===== config.mk =====
export PLATFORM = asap7
export DESIGN_NAME = alu_dispatch
export DESIGN_NICKNAME = d
export VERILOG_FILES = /design/src/rtl/alu_dispatch.sv
export SDC_FILE = /design/constraint.sdc
export NUM_CORES = 1
export LEC_CHECK = 0
export BUFFER_PORTS_ARGS = -buffer_cell BUFx2_ASAP7_75t_R
export CAP_MARGIN = 25
export CELL_PAD_IN_SITES_DETAIL_PLACEMENT = 0
export CELL_PAD_IN_SITES_GLOBAL_PLACEMENT = 1
export CORE_ASPECT_RATIO = 1.4
export CORE_MARGIN = 2
export CORE_UTILIZATION = 28
export CORNER = TC
export CTS_CLUSTER_SIZE = 12
export DETAILED_ROUTE_END_ITERATION = 16
export PLACE_DENSITY_LB_ADDON = 0.1
export SYNTH_ARGS = -nofsm -noshare
export SYNTH_HDL_FRONTEND = slang
export SYNTH_SLANG_ARGS = --single-unit

===== constraint.sdc =====
# times in ps, capacitances in fF
create_clock -name clk -period 452 [get_ports clk]
set_clock_uncertainty 10 [all_clocks]
set_input_delay 90.4 -clock clk [delete_from_list [all_inputs] [get_ports clk]]
set_output_delay 90.4 -clock clk [all_outputs]
set_load 5 [all_outputs]

===== src/rtl/alu_dispatch.sv =====
// Request FIFO feeding an external combinational ALU, with a single registered
// result stage under valid/ready handshakes on both sides.
module alu_dispatch #(
   parameter int DEPTH = 4,
   parameter int TAG_W = 4
) (
   input  logic             clk,
   input  logic             rst_n,
   input  logic             in_valid,
   output logic             in_ready,
   input  logic [3:0]       in_op,
   input  logic [31:0]      in_a,
   input  logic [31:0]      in_b,
   input  logic [TAG_W-1:0] in_tag,
   output logic             alu_available,
   output logic [3:0]       alu_operation,
   output logic [31:0]      alu_inp1,
   output logic [31:0]      alu_inp2,
   input  logic [31:0]      alu_outp,
   input  logic             alu_zero,
   output logic             out_valid,
   input  logic             out_ready,
   output logic [31:0]      out_result,
   output logic             out_zero,
   output logic             out_err,
   output logic [TAG_W-1:0] out_tag,
   output logic [15:0]      issue_count
);

   localparam int AW = (DEPTH > 1) ? $clog2(DEPTH) : 1;
   localparam logic [3:0] LAST_LEGAL_OP = 4'h3;

   logic [3:0]       r_opMem  [DEPTH];
   logic [31:0]      r_aMem   [DEPTH];
   logic [31:0]      r_bMem   [DEPTH];
   logic [TAG_W-1:0] r_tagMem [DEPTH];

   logic [AW:0]      r_wrPtr;
   logic [AW:0]      r_rdPtr;
   logic             r_outValid;
   logic [31:0]      r_outResult;
   logic             r_outZero;
   logic             r_outErr;
   logic [TAG_W-1:0] r_outTag;
   logic [15:0]      r_issueCount;

   logic             w_empty;
   logic             w_full;
   logic             w_push;
   logic             w_issue;
   logic             w_illegal;
   logic [3:0]       w_headOp;
   logic [31:0]      w_headA;
   logic [31:0]      w_headB;
   logic [TAG_W-1:0] w_headTag;

   assign w_empty   = (r_wrPtr == r_rdPtr);
   assign w_full    = (r_wrPtr[AW-1:0] == r_rdPtr[AW-1:0]) && (r_wrPtr[AW] != r_rdPtr[AW]);
   // Gating with rst_n keeps the upstream from seeing a ready FIFO while held in reset.
   assign in_ready  = rst_n && !w_full;
   assign w_push    = in_valid && in_ready;
   assign w_issue   = !w_empty && (!r_outValid || out_ready);

   assign w_headOp  = r_opMem[r_rdPtr[AW-1:0]];
   assign w_headA   = r_aMem[r_rdPtr[AW-1:0]];
   assign w_headB   = r_bMem[r_rdPtr[AW-1:0]];
   assign w_headTag = r_tagMem[r_rdPtr[AW-1:0]];
   assign w_illegal = (w_headOp > LAST_LEGAL_OP);

   always_comb begin
      alu_available = 1'b0;
      alu_operation = 4'h0;
      alu_inp1      = 32'h0;
      alu_inp2      = 32'h0;
      if (w_issue) begin
         alu_available = 1'b1;
         alu_operation = w_headOp;
         alu_inp1      = w_headA;
         alu_inp2      = w_headB;
      end
   end

   always_ff @(posedge clk) begin
      if (w_push) begin
         r_opMem[r_wrPtr[AW-1:0]]  <= in_op;
         r_aMem[r_wrPtr[AW-1:0]]   <= in_a;
         r_bMem[r_wrPtr[AW-1:0]]   <= in_b;
         r_tagMem[r_wrPtr[AW-1:0]] <= in_tag;
      end
   end

   always_ff @(posedge clk or negedge rst_n) begin
      if (!rst_n) begin
         r_wrPtr      <= '0;
         r_rdPtr      <= '0;
         r_issueCount <= 16'h0;
      end else begin
         if (w_push) begin
            r_wrPtr <= r_wrPtr + (AW+1)'(1);
         end
         if (w_issue) begin
            r_rdPtr      <= r_rdPtr + (AW+1)'(1);
            r_issueCount <= r_issueCount + 16'd1;
         end
      end
   end

   // Illegal opcodes still consume a slot so ordering and throughput are unaffected.
   always_ff @(posedge clk or negedge rst_n) begin
      if (!rst_n) begin
         r_outValid  <= 1'b0;
         r_outResult <= 32'h0;
         r_outZero   <= 1'b0;
         r_outErr    <= 1'b0;
         r_outTag    <= '0;
      end else if (w_issue) begin
         r_outValid <= 1'b1;
         r_outTag   <= w_headTag;
         if (w_illegal) begin
            r_outResult <= 32'h0;
            r_outZero   <= 1'b0;
            r_outErr    <= 1'b1;
         end else begin
            r_outResult <= alu_outp;
            r_outZero   <= alu_zero;
            r_outErr    <= 1'b0;
         end
      end else if (r_outValid && out_ready) begin
         r_outValid <= 1'b0;
      end
   end

   assign out_valid   = r_outValid;
   assign out_result  = r_outResult;
   assign out_zero    = r_outZero;
   assign out_err     = r_outErr;
   assign out_tag     = r_outTag;
   assign issue_count = r_issueCount;

endmodule


**Word-level counts from Yosys, hierarchy flattened**

Memories as Yosys holds them, arrays and structs flattened. A register that Yosys moved wholly into a read port is not among the register bits.
Cells that the tools add are included.

- Register bits after elaboration: 57
- Memory bits (writable): 288
- Memories kept: 4
- Bits of input ports: 109
- Output and inout port bits: 125
- Word-level logic and storage cells: 40

Memory list:

| memory | depth | width | read ports | clocked after memory_dff | wr ports | RTL line | source |
|---|---|---|---|---|---|---|---|
| r_aMem | 4 | 32 | 1 | 0 | 1 | 34 | `logic [31:0] r_aMem [DEPTH];` |
| r_bMem | 4 | 32 | 1 | 0 | 1 | 35 | `logic [31:0] r_bMem [DEPTH];` |
| r_opMem | 4 | 4 | 1 | 0 | 1 | 33 | `logic [3:0] r_opMem [DEPTH];` |
| r_tagMem | 4 | 4 | 1 | 1 | 1 | 36 | `logic [TAG_W-1:0] r_tagMem [DEPTH];` |

- Mux-type cells: 11
- Eq/ne operators: 3
- Add/sub/neg operators: 3
- Magnitude comparators: 1
- Reduce and logical (&&, ||, !) cells: 11

Operators with widths:

| cell | count |
|---|---|
| two-way mux 32 bit | 3 |
| adder 16 x 1 -> 16 bit, second input constant | 1 |
| two-way mux 1 bit | 7 |
| adder 3 x 1 -> 3 bit, second input constant | 2 |
| logical AND 1 bit | 5 |
| greater-than comparator 4 x 2 -> 1 bit, second input constant | 1 |
| logical NOT 1 bit | 4 |
| two-way mux 4 bit | 1 |
| == test 3 bit | 1 |
| == test 2 bit | 1 |
| nonzero test 2 bit | 1 |
| logical OR 1 bit | 1 |
| inequality test 1 bit | 1 |

**Depth between registers and ports, before layout**

Gate-level depths: netlist (run 1).

- Depth after elaboration: 7
- Depth in mapped cells: 8
- Depth with buffers taken out: 5

**Worst setup path after synthesis (run 1)**

Ideal clock, no wire load.

- Path type: reg2out
- From: register r_rdPtr[0]
- To: output alu_inp1[22]
- Path buffers: 2
- Data required time: 351.6 ps
- Arrival time: 265.4 ps
- Path slack: 86.2 ps
- Cell stages (with the launch flop): 7
- Cells stage by stage: DFFASRHQNx1 XNOR2x1 AO32x1 INVx2 BUFx3 BUFx2 OA21x2

- Cells in the longest elaborated chain, start to end: 4
- Elaborated cells on any way between the ends: 5
- Classes of those cells: 1 x eq/ne; 1 x mux; 2 x reduce/logical; 1 x memory

RTL lines:

| item | RTL line | source |
|---|---|---|
| start: declaration | 39 | `logic [AW:0] r_rdPtr;` |
| start signal: assignment | 102 | `r_rdPtr <= r_rdPtr + (AW+1)'(1);` |
| == test 3 bit | 57 | `assign w_empty = (r_wrPtr == r_rdPtr);` |
| logical NOT 1 bit | 62 | `assign w_issue = !w_empty && (!r_outValid \|\| out_ready);` |
| logical AND 1 bit | 62 |  |
| two-way mux 32 bit * | 75 | `if (w_issue) begin` |
| end: declaration | 17 | `output logic [31:0] alu_inp1,` |

Every way passes the cells marked *; elsewhere a longest branch is shown, timed or not.

**Worst setup path in the final report (run 1)**

- From: register r_rdPtr[1]
- To: output alu_inp2[29]

- Cells in the longest elaborated chain, start to end: 4
- Elaborated cells on any way between the ends: 5
- Classes of those cells: 1 x eq/ne; 1 x mux; 2 x reduce/logical; 1 x memory

RTL lines:

| item | RTL line | source |
|---|---|---|
| == test 3 bit | 57 |  |
| logical NOT 1 bit | 62 |  |
| logical AND 1 bit | 62 |  |
| two-way mux 32 bit * | 75 |  |
| end: declaration | 18 | `output logic [31:0] alu_inp2,` |

Marked as above.

==> results of run 1 <==
==> cell usage in the layout, fill, tap and decap left out, types with 5 or more instances in the layout <==
cell type and n:
AND2x2_ASAP7_75t_R 10, AND3x1_ASAP7_75t_R 75, AO21x1_ASAP7_75t_R 146, AO22x2_ASAP7_75t_R 29, BUFx12f_ASAP7_75t_R 9, BUFx16f_ASAP7_75t_R 36, BUFx2_ASAP7_75t_R 202, BUFx3_ASAP7_75t_R 19
BUFx6f_ASAP7_75t_R 69, BUFx8_ASAP7_75t_R 11, DFFASRHQNx1_ASAP7_75t_R 61, DFFHQNx1_ASAP7_75t_R 288, INVx1_ASAP7_75t_R 200, NAND2x1_ASAP7_75t_R 285, NOR2x1_ASAP7_75t_R 72, OA211x2_ASAP7_75t_R 140
OA21x2_ASAP7_75t_R 70, OAI22x1_ASAP7_75t_R 144, OR3x1_ASAP7_75t_R 11, OR4x1_ASAP7_75t_R 9, TIEHIx1_ASAP7_75t_R 61, XNOR2x1_ASAP7_75t_R 5, XNOR2x2_ASAP7_75t_R 16
==> final timing paths <==
kind,startpoint,end,slack [ps],cells past startpoint
setup reg to reg,r_rdPtr[1],out_result[25],51,8
min in group asynchronous,rst_n,r_wrPtr[0],19,2
setup / recovery,r_rdPtr[1],alu_inp2[29],-10,7
hold reg to reg,r_bMem[3][12],r_bMem[3][12],42,1
hold / removal,alu_outp[17],out_result[17],9,2
max in group asynchronous,rst_n,out_result[5],285,3
==> state kept, by name, indices dropped and copies added, names as in the netlist <==
register     flops
r_opMem         16
r_aMem         128
r_wrPtr          3
r_rdPtr          3
out_tag          4
r_bMem         128
out_result      32
r_tagMem        16
out_err          1
out_zero         1
issue_count     16
out_valid        1
==> stage by stage <==
stage	util (%)	cells	hold WS (ps)	setup TNS, ps
6_report	33.1	2261	9.01	-357
5_1_grt	33.1	2261	0.0132	-1658
4_1_cts	32.6	2249	0.521	-687
3_5_place_dp	30.5	2174	42.2	0
3_3_place_gp	30.5	2174	41.7	0
2_1_floorplan	-	1806	39.4	0
==> area by class of cell <==
type / instances / area [um2] / share of cell area (%)
timing repair inverter: 1 / 0.102 / 0.0365
timing repair buffer: 301 / 31.3 / 11.2
tap: 254 / 7.41 / 2.65
clock inverter: 1 / 0.146 / 0.0521
multi-input combinational: 1040 / 110 / 39.3
inverter: 203 / 9.01 / 3.22
tie: 61 / 2.67 / 0.954
sequential: 349 / 107 / 38.3
clock buffer: 51 / 12.2 / 4.35
==> cell usage after synthesis, types with 2 or more instances <==
cell type,count
DFFHQNx1_ASAP7_75t_R,288
NAND2x1_ASAP7_75t_R,287
INVx1_ASAP7_75t_R,202
AO21x1_ASAP7_75t_R,146
OAI22x1_ASAP7_75t_R,144
OA211x2_ASAP7_75t_R,140
BUFx2_ASAP7_75t_R,100
AND3x1_ASAP7_75t_R,75
NOR2x1_ASAP7_75t_R,72
OA21x2_ASAP7_75t_R,70
DFFASRHQNx1_ASAP7_75t_R,61
BUFx3_ASAP7_75t_R,30
AO22x2_ASAP7_75t_R,29
BUFx6f_ASAP7_75t_R,16
XNOR2x2_ASAP7_75t_R,16
OR3x1_ASAP7_75t_R,11
AND2x2_ASAP7_75t_R,10
OR4x1_ASAP7_75t_R,9
BUFx12f_ASAP7_75t_R,6
XNOR2x1_ASAP7_75t_R,5
AO211x2_ASAP7_75t_R,4
AO22x1_ASAP7_75t_R,4
OR5x1_ASAP7_75t_R,4
AOI21x1_ASAP7_75t_R,3
OA31x2_ASAP7_75t_R,2
OR2x2_ASAP7_75t_R,2
XOR2x1_ASAP7_75t_R,2
==> metal layers <==
| layer | GRT usage (%) | part of all wire, % | up-vias | wire length (um) |
|---|---|---|---|---|
| M1 | - | - | 6303 | - |
| M2 | 15.9 | 41 | 9431 | 2780 |
| M3 | 14.2 | 48 | 697 | 3270 |
| M4 | 2.68 | 8.4 | 134 | 575 |
| M5 | 1.70 | 3.1 | 0 | 212 |
| M6 | 0 | 0 | 0 | 0 |
| M7 | 0 | 0 | - | 0 |
==> cell families after synthesis <==
logic type | Yosys count | share of synthesized area [%]
simple gates | 472 | 17.4
compound gates | 544 | 26.7
flops | 349 | 44.7
xor+xnor | 24 | 1.65
buf+inv | 356 | 9.53
other cells | 1 | 0.0183
==> report_power, final <==
| part | internal, mW | total, mW | switching (mW) |
|---|---|---|---|
| clock network | 0.551 | 0.924 | 0.373 |
| registers | 1.71 | 2.01 | 0.299 |
| logic | 1.44 | 3.04 | 1.60 |
==> what timing repair did <==
item | CTS | global route
setup buffers | 5 | 4
hold endpoints to repair | 22 | 1
hold buffers | 13 | 1
resized for setup | 128 | 106
setup endpoints to repair | 70 | 133
pin swaps | 2 | 10
gates cloned | 5 | 7
==> results_tabular.tex, run 1 <==
\begin{tabular}{lr}
\hline
Metric & Value \\
\hline
\multicolumn{2}{l}{\textbf{Run status}} \\
\quad Run status & finished, violations left \\
\quad Failing checks & setup timing \\
\multicolumn{2}{l}{\textbf{STA}} \\
\quad Period utilisation layout & 102\% \\
\quad Least-Margin Pin Slew & 208 ps \\
\quad Min Clock Period, post-route & 462 ps \\
\quad Final hold violation count & 0 \\
\quad Slew Limit Fails & 0 \\
\quad Worst max-slew margin expressed relative to the limit & 35.0\% \\
\quad Unrepaired setup endpoints after global routing & true \\
\quad Final critical-path setup slack & -10.0 ps \\
\quad Final Setup Violations & 67 \\
\quad Max Fclk & $\sim$2200 MHz \\
\multicolumn{2}{l}{\textbf{Worst setup path}} \\
\quad Critical path fanouts, max & 12 \\
\quad Data arrival at the endpoint of the critical path & 362 ps \\
\quad Worst Path Required & 352 ps \\
\quad Highest-delay cell along the critical path & DFFASRHQNx1\_ASAP7\_75t\_R \\
\quad Worst path cell trace & BUFx3 > XNOR2x1 > AO32x2 > INVx6 > BUFx12f > OA21x2 > BUFx6f \\
\quad Count of buffering cells on the critical path with inverters included & 4 \\
\quad Delay of the slowest cell on the worst path & roughly 69 ps \\
\quad Crit path kind & reg -> out \\
\quad Largest delay contributor family on the critical path & buffers and inverters \\
\quad Crit. End Element & output port \\
\quad CP startpoint kind & register \\
\multicolumn{2}{l}{\textbf{Clock tree}} \\
\quad Clock root buffer & BUFx8\_ASAP7\_75t\_R \\
\quad Clk slew on worst S/H paths & 13 ps \\
\quad Clock Latency Late Sink & 92 ps \\
\quad TritonCTS Buffers & 35 \\
\quad TritonCTS clock tree & done \\
\quad Clock net sink count & 349 \\
\quad Number of H-tree levels & 2 \\
\quad Number of buffers on the longest clock path & 3 \\
\multicolumn{2}{l}{\textbf{Pwr}} \\
\quad Static leakage & 230 nW \\
\quad Maximum vdd drop & 0.00571 V \\
\quad Power consumption & 5.97 mW \\
\quad PD cells & 21300 nW/um2 \\
\multicolumn{2}{l}{\textbf{Placed design}} \\
\quad Number of I/O port buffers & about 230 \\
\quad Global placer's final weighted congestion & 0.522 \\
\quad Placement-stage worst setup slack & just under 50 ps \\
\quad Placed cell areas & around 260 um2 \\
\quad Half-perimeter wire length after placement & 4.04 mm \\
\multicolumn{2}{l}{\textbf{Floorplan}} \\
\quad Core footprint & 844 um2 \\
\quad Number of cell rows & 127 \\
\quad Die W & 28.7 um \\
\quad Count of pins on the block boundary & around 230 \\
\quad Die Outline Area & 1110 um2 \\
\quad Effective utilization at floorplan & roughly 28\% \\
\quad Height of the die & 38.6 um \\
\multicolumn{2}{l}{\textbf{Synthesis}} \\
\quad Syn Std Cell Area & around 240 um2 \\
\quad Share of synthesized area occupied by flip-flops and latches & between 40\% and 50\% \\
\quad Fraction of synthesized cell area taken by the top area cell type & a little over a third \\
\quad Cell count after synthesis & 1746 \\
\quad Area leader, netlist & DFFHQNx1\_ASAP7\_75t\_R \\
\quad Synth Area per Inst & 0.137 um2 \\
\quad Async SR Flop Fraction & $\sim$17\% \\
\quad Number of warnings issued by yosys & 1 \\
\quad Area contributors post-synth & DFFHQNx1\_ASAP7\_75t\_R, NAND2x1\_ASAP7\_75t\_R, DFFASRHQNx1\_ASAP7\_75t\_R \\
\quad Number of distinct standard cells referenced by the synthesized netlist & 35 \\
\quad Count of state elements after synthesis & about 350 \\
\quad Primary FF master, synth & DFFHQNx1\_ASAP7\_75t\_R \\
\multicolumn{2}{l}{\textbf{Final layout}} \\
\quad Post-route cell area & between 200 and 300 um2 \\
\quad Fraction of final layout cells with drive strength greater than 1 & a little under a third \\
\quad Nets & about 2100 \\
\quad Count of antenna diodes in the layout & 0 \\
\quad Syn-to-layout area delta & 16.7\% \\
\quad Fill count & 3919 \\
\multicolumn{2}{l}{\textbf{GRT}} \\
\quad Global-route wire length before repair & 9.69 mm \\
\quad Overflow left after global routing & 0 \\
\quad Global routing usage summed across all routing layers & 7.08\% \\
\quad Number of global-route vias before repair & 14891 \\
\quad Largest net degree at the start of global routing & 103 \\
\multicolumn{2}{l}{\textbf{Drt}} \\
\quad Vias per inst & 7.33 \\
\quad Total number of vias & 16565 \\
\quad DR WL/cell & slightly above 3 um \\
\quad Iter 0 DRT Violations & approximately 340 \\
\quad Residual DRC count & 0 \\
\quad Residual antenna-violating net count after detailed routing & 0 \\
\quad First-pass iteration count of the detailed router & 4 \\
\quad Post-detailed-routing wire length & 6.84 mm \\
\multicolumn{2}{l}{\textbf{Hold path}} \\
\quad Worst min-delay path category & in -> reg \\
\multicolumn{2}{l}{\textbf{Run}} \\
\quad Max-cap viol count & 0 \\
\hline
\end{tabular}
No activity file was read; power rests on OpenSTA's default activity.
==> inputs of run 2 (changes only) <==
==> constraint.sdc (replaced) <==
# times in ps, capacitances in fF
create_clock -name clk -period 507 [get_ports clk]
set_clock_uncertainty 10 [all_clocks]
set_input_delay 101.4 -clock clk [delete_from_list [all_inputs] [get_ports clk]]
set_output_delay 101.4 -clock clk [all_outputs]
set_load 5 [all_outputs]
==> results_tabular.tex, run 2 (synthesized netlist as in run 1, its figures left out) <==
\begin{tabular}{lr}
\hline
Metric & Value \\
\hline
\multicolumn{2}{l}{\textbf{Run status}} \\
\quad Run status & completed (was finished, violations left) \\
\multicolumn{2}{l}{\textbf{Clock tree}} \\
\quad TritonCTS clock tree & done (unchanged) \\
\quad Clock root buffer & BUFx8\_ASAP7\_75t\_R (unchanged) \\
\quad Number of H-tree levels & 2 (unchanged) \\
\quad Number of buffers on the longest clock path & 3 (unchanged) \\
\quad TritonCTS Buffers & 35 (unchanged) \\
\quad Clock Latency Late Sink & 92 ps (about the same) \\
\quad Clk slew on worst S/H paths & 13 ps (about the same) \\
\quad Clock net sink count & 349 (unchanged) \\
\multicolumn{2}{l}{\textbf{Floorplan}} \\
\quad Height of the die & 38.6 um (unchanged) \\
\quad Number of cell rows & 127 (unchanged) \\
\quad Die Outline Area & 1110 um2 (unchanged) \\
\quad Count of pins on the block boundary & 234 (unchanged) \\
\quad Effective utilization at floorplan & 28.4\% (unchanged) \\
\quad Core footprint & 844 um2 (unchanged) \\
\quad Die W & 28.7 um (unchanged) \\
\multicolumn{2}{l}{\textbf{Final layout}} \\
\quad Count of antenna diodes in the layout & 0 (unchanged) \\
\quad Nets & 2078 (was 2101) \\
\quad Commonest cells after routing, fill and taps aside & DFFHQNx1\_ASAP7\_75t\_R, NAND2x1\_ASAP7\_75t\_R, INVx1\_ASAP7\_75t\_R (was DFFHQNx1\_ASAP7\_75t\_R, NAND2x1\_ASAP7\_75t\_R, BUFx2\_ASAP7\_75t\_R) \\
\quad Most common library cell in the layout ignoring fill and taps & DFFHQNx1\_ASAP7\_75t\_R (unchanged) \\
\quad Non-filler instance count after layout & 2236 (was 2261) \\
\quad Syn-to-layout area delta & 15.9\% (was 16.7\%) \\
\quad Post-route cell area & 278 um2 (was 280 um2) \\
\quad Fraction of final layout cells with drive strength greater than 1 & 31.8\% (was 31.6\%) \\
\multicolumn{2}{l}{\textbf{Drt}} \\
\quad Vias per inst & 7.46 (was 7.33) \\
\quad Total number of vias & 16673 (was 16565) \\
\quad Residual DRC count & 0 (unchanged) \\
\quad Iter 0 DRT Violations & 368 (was 343) \\
\quad First-pass iteration count of the detailed router & 5 (was 4) \\
\quad DR WL/cell & 3.08 um (was 3.03 um) \\
\quad Post-detailed-routing wire length & 6.90 mm (was 6.84 mm) \\
\quad Residual antenna-violating net count after detailed routing & 0 (unchanged) \\
\multicolumn{2}{l}{\textbf{STA}} \\
\quad Final hold violation count & 0 (unchanged) \\
\quad Worst hold slack across all endpoints & 16.6 ps (was 9.01 ps) \\
\quad Worst max-slew margin expressed relative to the limit & 15.2\% (was 35.0\%) \\
\quad Unrepaired setup endpoints after global routing & true (unchanged) \\
\quad Period utilisation layout & 98.8\% \\
\quad Max Fclk & approximately 2000 MHz \\
\quad Least-Margin Pin Slew & 271 ps (was 208 ps) \\
\quad Final Setup Violations & 0 (was 67) \\
\quad Slew Limit Fails & 0 (unchanged) \\
\quad Min Clock Period, post-route & 501 ps \\
\quad Final critical-path setup slack & 6.00 ps (was -10.0 ps) \\
\multicolumn{2}{l}{\textbf{Worst setup path}} \\
\quad Crit. End Element & output port (unchanged) \\
\quad Worst Path Required & 396 ps (was 352 ps) \\
\quad Critical path fanouts, max & 55 (was 12) \\
\quad CP startpoint kind & register (unchanged) \\
\quad Crit path kind & reg -> out (unchanged) \\
\quad Data arrival at the endpoint of the critical path & 390 ps (was 362 ps) \\
\multicolumn{2}{l}{\textbf{Placed design}} \\
\quad Half-perimeter wire length after placement & 3.98 mm (was 4.04 mm) \\
\quad Placed insts & 2167 (was 2174) \\
\quad Global placer's final weighted congestion & 0.531 (was 0.522) \\
\quad Number of I/O port buffers & 233 (unchanged) \\
\quad Placed cell areas & 256 um2 (was 257 um2) \\
\quad Placement-stage worst setup slack & 85.7 ps (was 49.3 ps) \\
\multicolumn{2}{l}{\textbf{GRT}} \\
\quad Largest net degree at the start of global routing & 115 (was 103) \\
\quad Number of global-route vias before repair & 14739 (was 14891) \\
\quad Global routing usage summed across all routing layers & 7.00\% (was 7.08\%) \\
\quad Global-route wire length before repair & 9.61 mm (was 9.69 mm) \\
\quad Overflow left after global routing & 0 (unchanged) \\
\multicolumn{2}{l}{\textbf{Hold path}} \\
\quad Worst min-delay path category & in -> async (was in -> reg) \\
\multicolumn{2}{l}{\textbf{Pwr}} \\
\quad PD cells & 19100 nW/um2 (was 21300 nW/um2) \\
\quad Maximum vdd drop & 0.00550 V (was 0.00571 V) \\
\quad Static leakage & 227 nW (was 230 nW) \\
\quad Power consumption & 5.30 mW (was 5.97 mW) \\
\multicolumn{2}{l}{\textbf{Run}} \\
\quad Max-cap viol count & 0 (unchanged) \\
\hline
\end{tabular}
run 2: cell type report:
type	count	area (um2)
Tie cell	61	2.67
Fill cell	3951	567
Inverter	203	9.10
Timing Repair inverter	1	0.0875
Clock inverter	1	0.146
Tap cell	254	7.41
Clock buffer	49	12.0
Timing Repair Buffer	278	28.4
Sequential cell	349	107
Multi-Input combinational cell	1040	111
run 2: stage by stage:
step           util [%]  TNS [ps]
2_1_floorplan         -         0
3_5_place_dp       30.4         0
3_3_place_gp       30.4         0
6_report           32.9         0
5_1_grt            32.9      -189
4_1_cts            31.8     -1.42
run 2: final timing paths:
kind                           startpoint          endpoint  slack (ps)  depth (start not counted)
setup reg to reg               r_rdPtr[0]     r_bMem[3][27]          27                          7
setup / recovery               r_rdPtr[1]  alu_operation[2]           6                          7
max in group asynchronous           rst_n    issue_count[1]         334                          3
hold / removal                      rst_n        r_rdPtr[0]          17                          2
min in group clk             alu_outp[10]    out_result[10]          20                          2
hold reg to reg            r_tagMem[3][3]    r_tagMem[3][3]          42                          1
run 2: layer usage:
| layer | vias up | routed length (um) | global-route usage (%) |
|---|---|---|---|
| M4 | 129 | 552 | 2.53 |
| M2 | 9586 | 2990 | 16.5 |
| M3 | 701 | 3140 | 13.5 |
| M7 | - | 0 | 0 |
| M1 | 6257 | - | - |
| M5 | 0 | 212 | 1.70 |
| M6 | 0 | 0 | 0 |
run 2: critical path, cell delays in order, from the launching register on:
cell                     delay (ps)
DFFASRHQNx1_ASAP7_75t_R          67
BUFx6f_ASAP7_75t_R               29
BUFx6f_ASAP7_75t_R               18
XNOR2x1_ASAP7_75t_R              20
AO32x2_ASAP7_75t_R               45
BUFx5_ASAP7_75t_R                51
AOI21x1_ASAP7_75t_R              25
BUFx2_ASAP7_75t_R                34
run 2: where the power goes:
part	switching, mW	internal (mW)	total [mW]
Clock	0.334	0.488	0.821
Combinational	1.44	1.24	2.68
Sequential	0.272	1.52	1.79
Total	2.05	3.25	5.30
run 2: what timing repair did:
action                                  in CTS  in global routing
gates resized for setup                      3                183
hold buffers                                 1                  0
cloned                                       0                  7
setup buffers                                1                  8
endpoints found under the setup margin      66                 58
pin swaps                                    0                 20
hold endpoints to repair                     3                  0
==> inputs of run 3 (changes only) <==
--- a/config.mk
+++ b/config.mk
@@ -15,7 +15,8 @@
 export CORNER = TC
 export CTS_CLUSTER_SIZE = 12
 export DETAILED_ROUTE_END_ITERATION = 16
-export PLACE_DENSITY_LB_ADDON = 0.1
+export PLACE_DENSITY_LB_ADDON = 0.12
+export RECOVER_POWER = 25
 export SYNTH_ARGS = -nofsm -noshare
 export SYNTH_HDL_FRONTEND = slang
 export SYNTH_SLANG_ARGS = --single-unit
==> results_tabular.tex, run 3 (synthesized netlist as in run 1, its figures left out) <==
\begin{tabular}{lr}
\hline
Metric & Value \\
\hline
\multicolumn{2}{l}{\textbf{Drt}} \\
\quad Detailed-routing wirelength on M2 & 2.74 mm (was 2.99 mm) \\
\quad Total number of vias & 16276 (was 16673) \\
\quad DR WL/cell & 2.93 um (was 3.08 um) \\
\quad Iter 0 DRT Violations & 297 (was 368) \\
\quad Vias per inst & 7.32 (was 7.46) \\
\quad Post-detailed-routing wire length & 6.51 mm (was 6.90 mm) \\
\quad Residual DRC count & 0 (unchanged) \\
\quad First-pass iteration count of the detailed router & 4 (was 5) \\
\quad M3 Routed Length & 3.01 mm (was 3.14 mm) \\
\quad Residual antenna-violating net count after detailed routing & 0 (unchanged) \\
\quad Amount of wire on M4 after detailed routing & 525 um (was 552 um) \\
\multicolumn{2}{l}{\textbf{Clock tree}} \\
\quad TritonCTS clock tree & done (unchanged) \\
\quad Clock net sink count & 349 (unchanged) \\
\quad Clk slew on worst S/H paths & 13 ps (about the same) \\
\quad TritonCTS Buffers & 35 (unchanged) \\
\quad Number of H-tree levels & 2 (unchanged) \\
\quad Number of buffers on the longest clock path & 3 (unchanged) \\
\quad Clock root buffer & BUFx8\_ASAP7\_75t\_R (unchanged) \\
\quad Hold-fix buffers, CTS & 0 (was 1) \\
\quad Clock Latency Late Sink & 91 ps (was 92 ps) \\
\multicolumn{2}{l}{\textbf{STA}} \\
\quad Final TNS setup & 0 ps (unchanged) \\
\quad Min Clock Period, post-route & 491 ps (was 501 ps) \\
\quad Final critical-path setup slack & 16.5 ps (was 6.00 ps) \\
\quad Final hold violation count & 0 (unchanged) \\
\quad Max Fclk & 2040 MHz (was 2000 MHz) \\
\quad Slew Limit Fails & 0 (unchanged) \\
\quad Worst hold slack across all endpoints & 11.1 ps (was 16.6 ps) \\
\quad Final Setup Violations & 0 (unchanged) \\
\quad Unrepaired setup endpoints after global routing & false (was true) \\
\quad Worst max-slew margin expressed relative to the limit & 18.4\% (was 15.2\%) \\
\quad Least-Margin Pin Slew & 261 ps (was 271 ps) \\
\quad Period utilisation layout & 96.8\% (was 98.8\%) \\
\multicolumn{2}{l}{\textbf{Placed design}} \\
\quad Placed cell areas & 257 um2 (was 256 um2) \\
\quad Number of I/O port buffers & 233 (unchanged) \\
\quad Half-perimeter wire length after placement & 3.90 mm (was 3.98 mm) \\
\quad Global placer's final weighted congestion & 0.532 (was 0.531) \\
\quad Placement-stage worst setup slack & 78.2 ps (was 85.7 ps) \\
\multicolumn{2}{l}{\textbf{Final layout}} \\
\quad Util after Layout & 32.2\% (was 32.9\%) \\
\quad Syn-to-layout area delta & 13.5\% (was 15.9\%) \\
\quad Commonest cells after routing, fill and taps aside & DFFHQNx1\_ASAP7\_75t\_R, NAND2x1\_ASAP7\_75t\_R, BUFx2\_ASAP7\_75t\_R (was DFFHQNx1\_ASAP7\_75t\_R, NAND2x1\_ASAP7\_75t\_R, INVx1\_ASAP7\_75t\_R) \\
\quad Post-route cell area & 272 um2 (was 278 um2) \\
\quad Nets & 2064 (was 2078) \\
\quad Fill count & 3918 (was 3951) \\
\quad Storage element area & 107 um2 (unchanged) \\
\quad Multi-input logic area & 111 um2 (about the same) \\
\quad Fraction of final layout cells with drive strength greater than 1 & 31.5\% (was 31.8\%) \\
\quad Count of antenna diodes in the layout & 0 (unchanged) \\
\quad Most common library cell in the layout ignoring fill and taps & DFFHQNx1\_ASAP7\_75t\_R (unchanged) \\
\multicolumn{2}{l}{\textbf{Pwr}} \\
\quad Sw Pwr & 1.98 mW (was 2.05 mW) \\
\quad Int Power & 3.09 mW (was 3.25 mW) \\
\quad Static leakage & 215 nW (was 227 nW) \\
\quad Clock share of power & 16.2\% (was 15.5\%) \\
\quad Maximum vdd drop & 0.00720 V (was 0.00550 V) \\
\quad PD cells & 18700 nW/um2 (was 19100 nW/um2) \\
\quad Fraction of power consumed by combinational cells & 48.4\% (was 50.7\%) \\
\quad Sw Ratio & 39.1\% (was 38.6\%) \\
\quad Reg power frac & 35.4\% (was 33.8\%) \\
\multicolumn{2}{l}{\textbf{GRT}} \\
\quad Overflow left after global routing & 0 (unchanged) \\
\quad Number of global-route vias before repair & 14723 (was 14739) \\
\quad Global-route wire length before repair & 9.43 mm (was 9.61 mm) \\
\quad Largest net degree at the start of global routing & 94 (was 115) \\
\quad Global routing usage summed across all routing layers & 6.83\% (was 7.00\%) \\
\multicolumn{2}{l}{\textbf{Worst setup path}} \\
\quad Delay of the slowest cell on the worst path & 64 ps (was 67 ps) \\
\quad CP startpoint kind & register (unchanged) \\
\quad Highest-delay cell along the critical path & DFFASRHQNx1\_ASAP7\_75t\_R (unchanged) \\
\quad Data arrival at the endpoint of the critical path & 379 ps (was 390 ps) \\
\quad Worst Path Required & 396 ps (about the same) \\
\quad Crit path kind & reg -> out (unchanged) \\
\quad Worst path cell trace & BUFx3 > XNOR2x1 > AO32x2 > INVx5 > BUFx10 > OA21x2 > BUFx2 (was BUFx6f > BUFx6f > XNOR2x1 > AO32x2 > BUFx5 > AOI21x1 > BUFx2) \\
\quad Count of buffering cells on the critical path with inverters included & 4 (unchanged) \\
\quad Capturing point of the worst reg2reg path & r\_bMem[1][31] (was r\_bMem[3][27]) \\
\quad Crit. End Element & output port (unchanged) \\
\quad Internal reg-to-reg setup slack & 32 ps (was 27 ps) \\
\quad Critical path fanouts, max & 39 (was 55) \\
\quad R2R Path Start & r\_rdPtr[0] (unchanged) \\
\quad Depth of the worst register-to-register path & 6 (was 7) \\
\quad Worst setup path startpoint & r\_rdPtr[1] (unchanged) \\
\quad Largest delay contributor family on the critical path & buffers and inverters (unchanged) \\
\multicolumn{2}{l}{\textbf{Floorplan}} \\
\quad Die Outline Area & 1110 um2 (unchanged) \\
\quad Effective utilization at floorplan & 28.4\% (unchanged) \\
\quad Core footprint & 844 um2 (unchanged) \\
\quad Number of cell rows & 127 (unchanged) \\
\quad Die W & 28.7 um (unchanged) \\
\quad Count of pins on the block boundary & 234 (unchanged) \\
\quad Height of the die & 38.6 um (unchanged) \\
\multicolumn{2}{l}{\textbf{Hold path}} \\
\quad Worst min-delay path category & in -> async (unchanged) \\
\multicolumn{2}{l}{\textbf{Run status}} \\
\quad Run status & completed (unchanged) \\
\multicolumn{2}{l}{\textbf{Run}} \\
\quad Max-cap viol count & 0 (unchanged) \\
\hline
\end{tabular}
==> run 3: routing by layer <==
metal  share of wire [%]  global-route usage, %
M4                   8.1                   2.64
M6                     0                      0
M7                     0                      0
M3                    46                   13.3
M5                   3.6                   1.80
M2                    42                   15.6
==> run 3: area by class of cell <==
cell class / count / share of cell area, %
multi-input combinational: 1040 / 40.8
tap: 254 / 2.72
timing repair buffer: 265 / 8.25
tie: 61 / 0.981
clock inverter: 1 / 0.0536
clock buffer: 50 / 4.44
inverter: 203 / 3.31
sequential: 349 / 39.4
==> run 3: stage by stage <==
stage                     power [mW]  std cells
final                           5.08       2223
after global routing            5.29       2223
after CTS                       5.08       2220
after detailed placement        4.24       2165
after global placement          4.24       2165
after floorplan                 3.82       1806
==> run 3: how the worst max path moves through the flow <==
stage | slack (ps) | cells after the start | endpoint
floorplan | 130 | 6 | alu_inp1[22]
global placement | 76 | 6 | r_bMem[1][3]
detailed placement | 78 | 6 | r_bMem[2][3]
CTS | 0.04 | 5 | alu_operation[2]
global route | 0.4 | 6 | alu_inp2[5]
finish | 16 | 7 | alu_inp2[6]
==> run 3: power by group through the flow <==
stage          sequential [mW]  combinational (mW)  clock, mW
6_report                  1.80                2.46      0.822
5_1_grt                   1.82                2.60      0.868
4_1_cts                   1.79                2.45      0.840
3_5_place_dp              1.82                2.43          0
3_3_place_gp              1.81                2.43          0
2_1_floorplan             1.78                2.04          0
==> run 3: what timing repair did <==
action,in CTS,in global routing
setup buffers,4,2
gates cloned,0,1
endpoints found under the hold margin,0,0
pin swaps,0,15
resized for setup,3,38
endpoints found under the setup margin,51,43
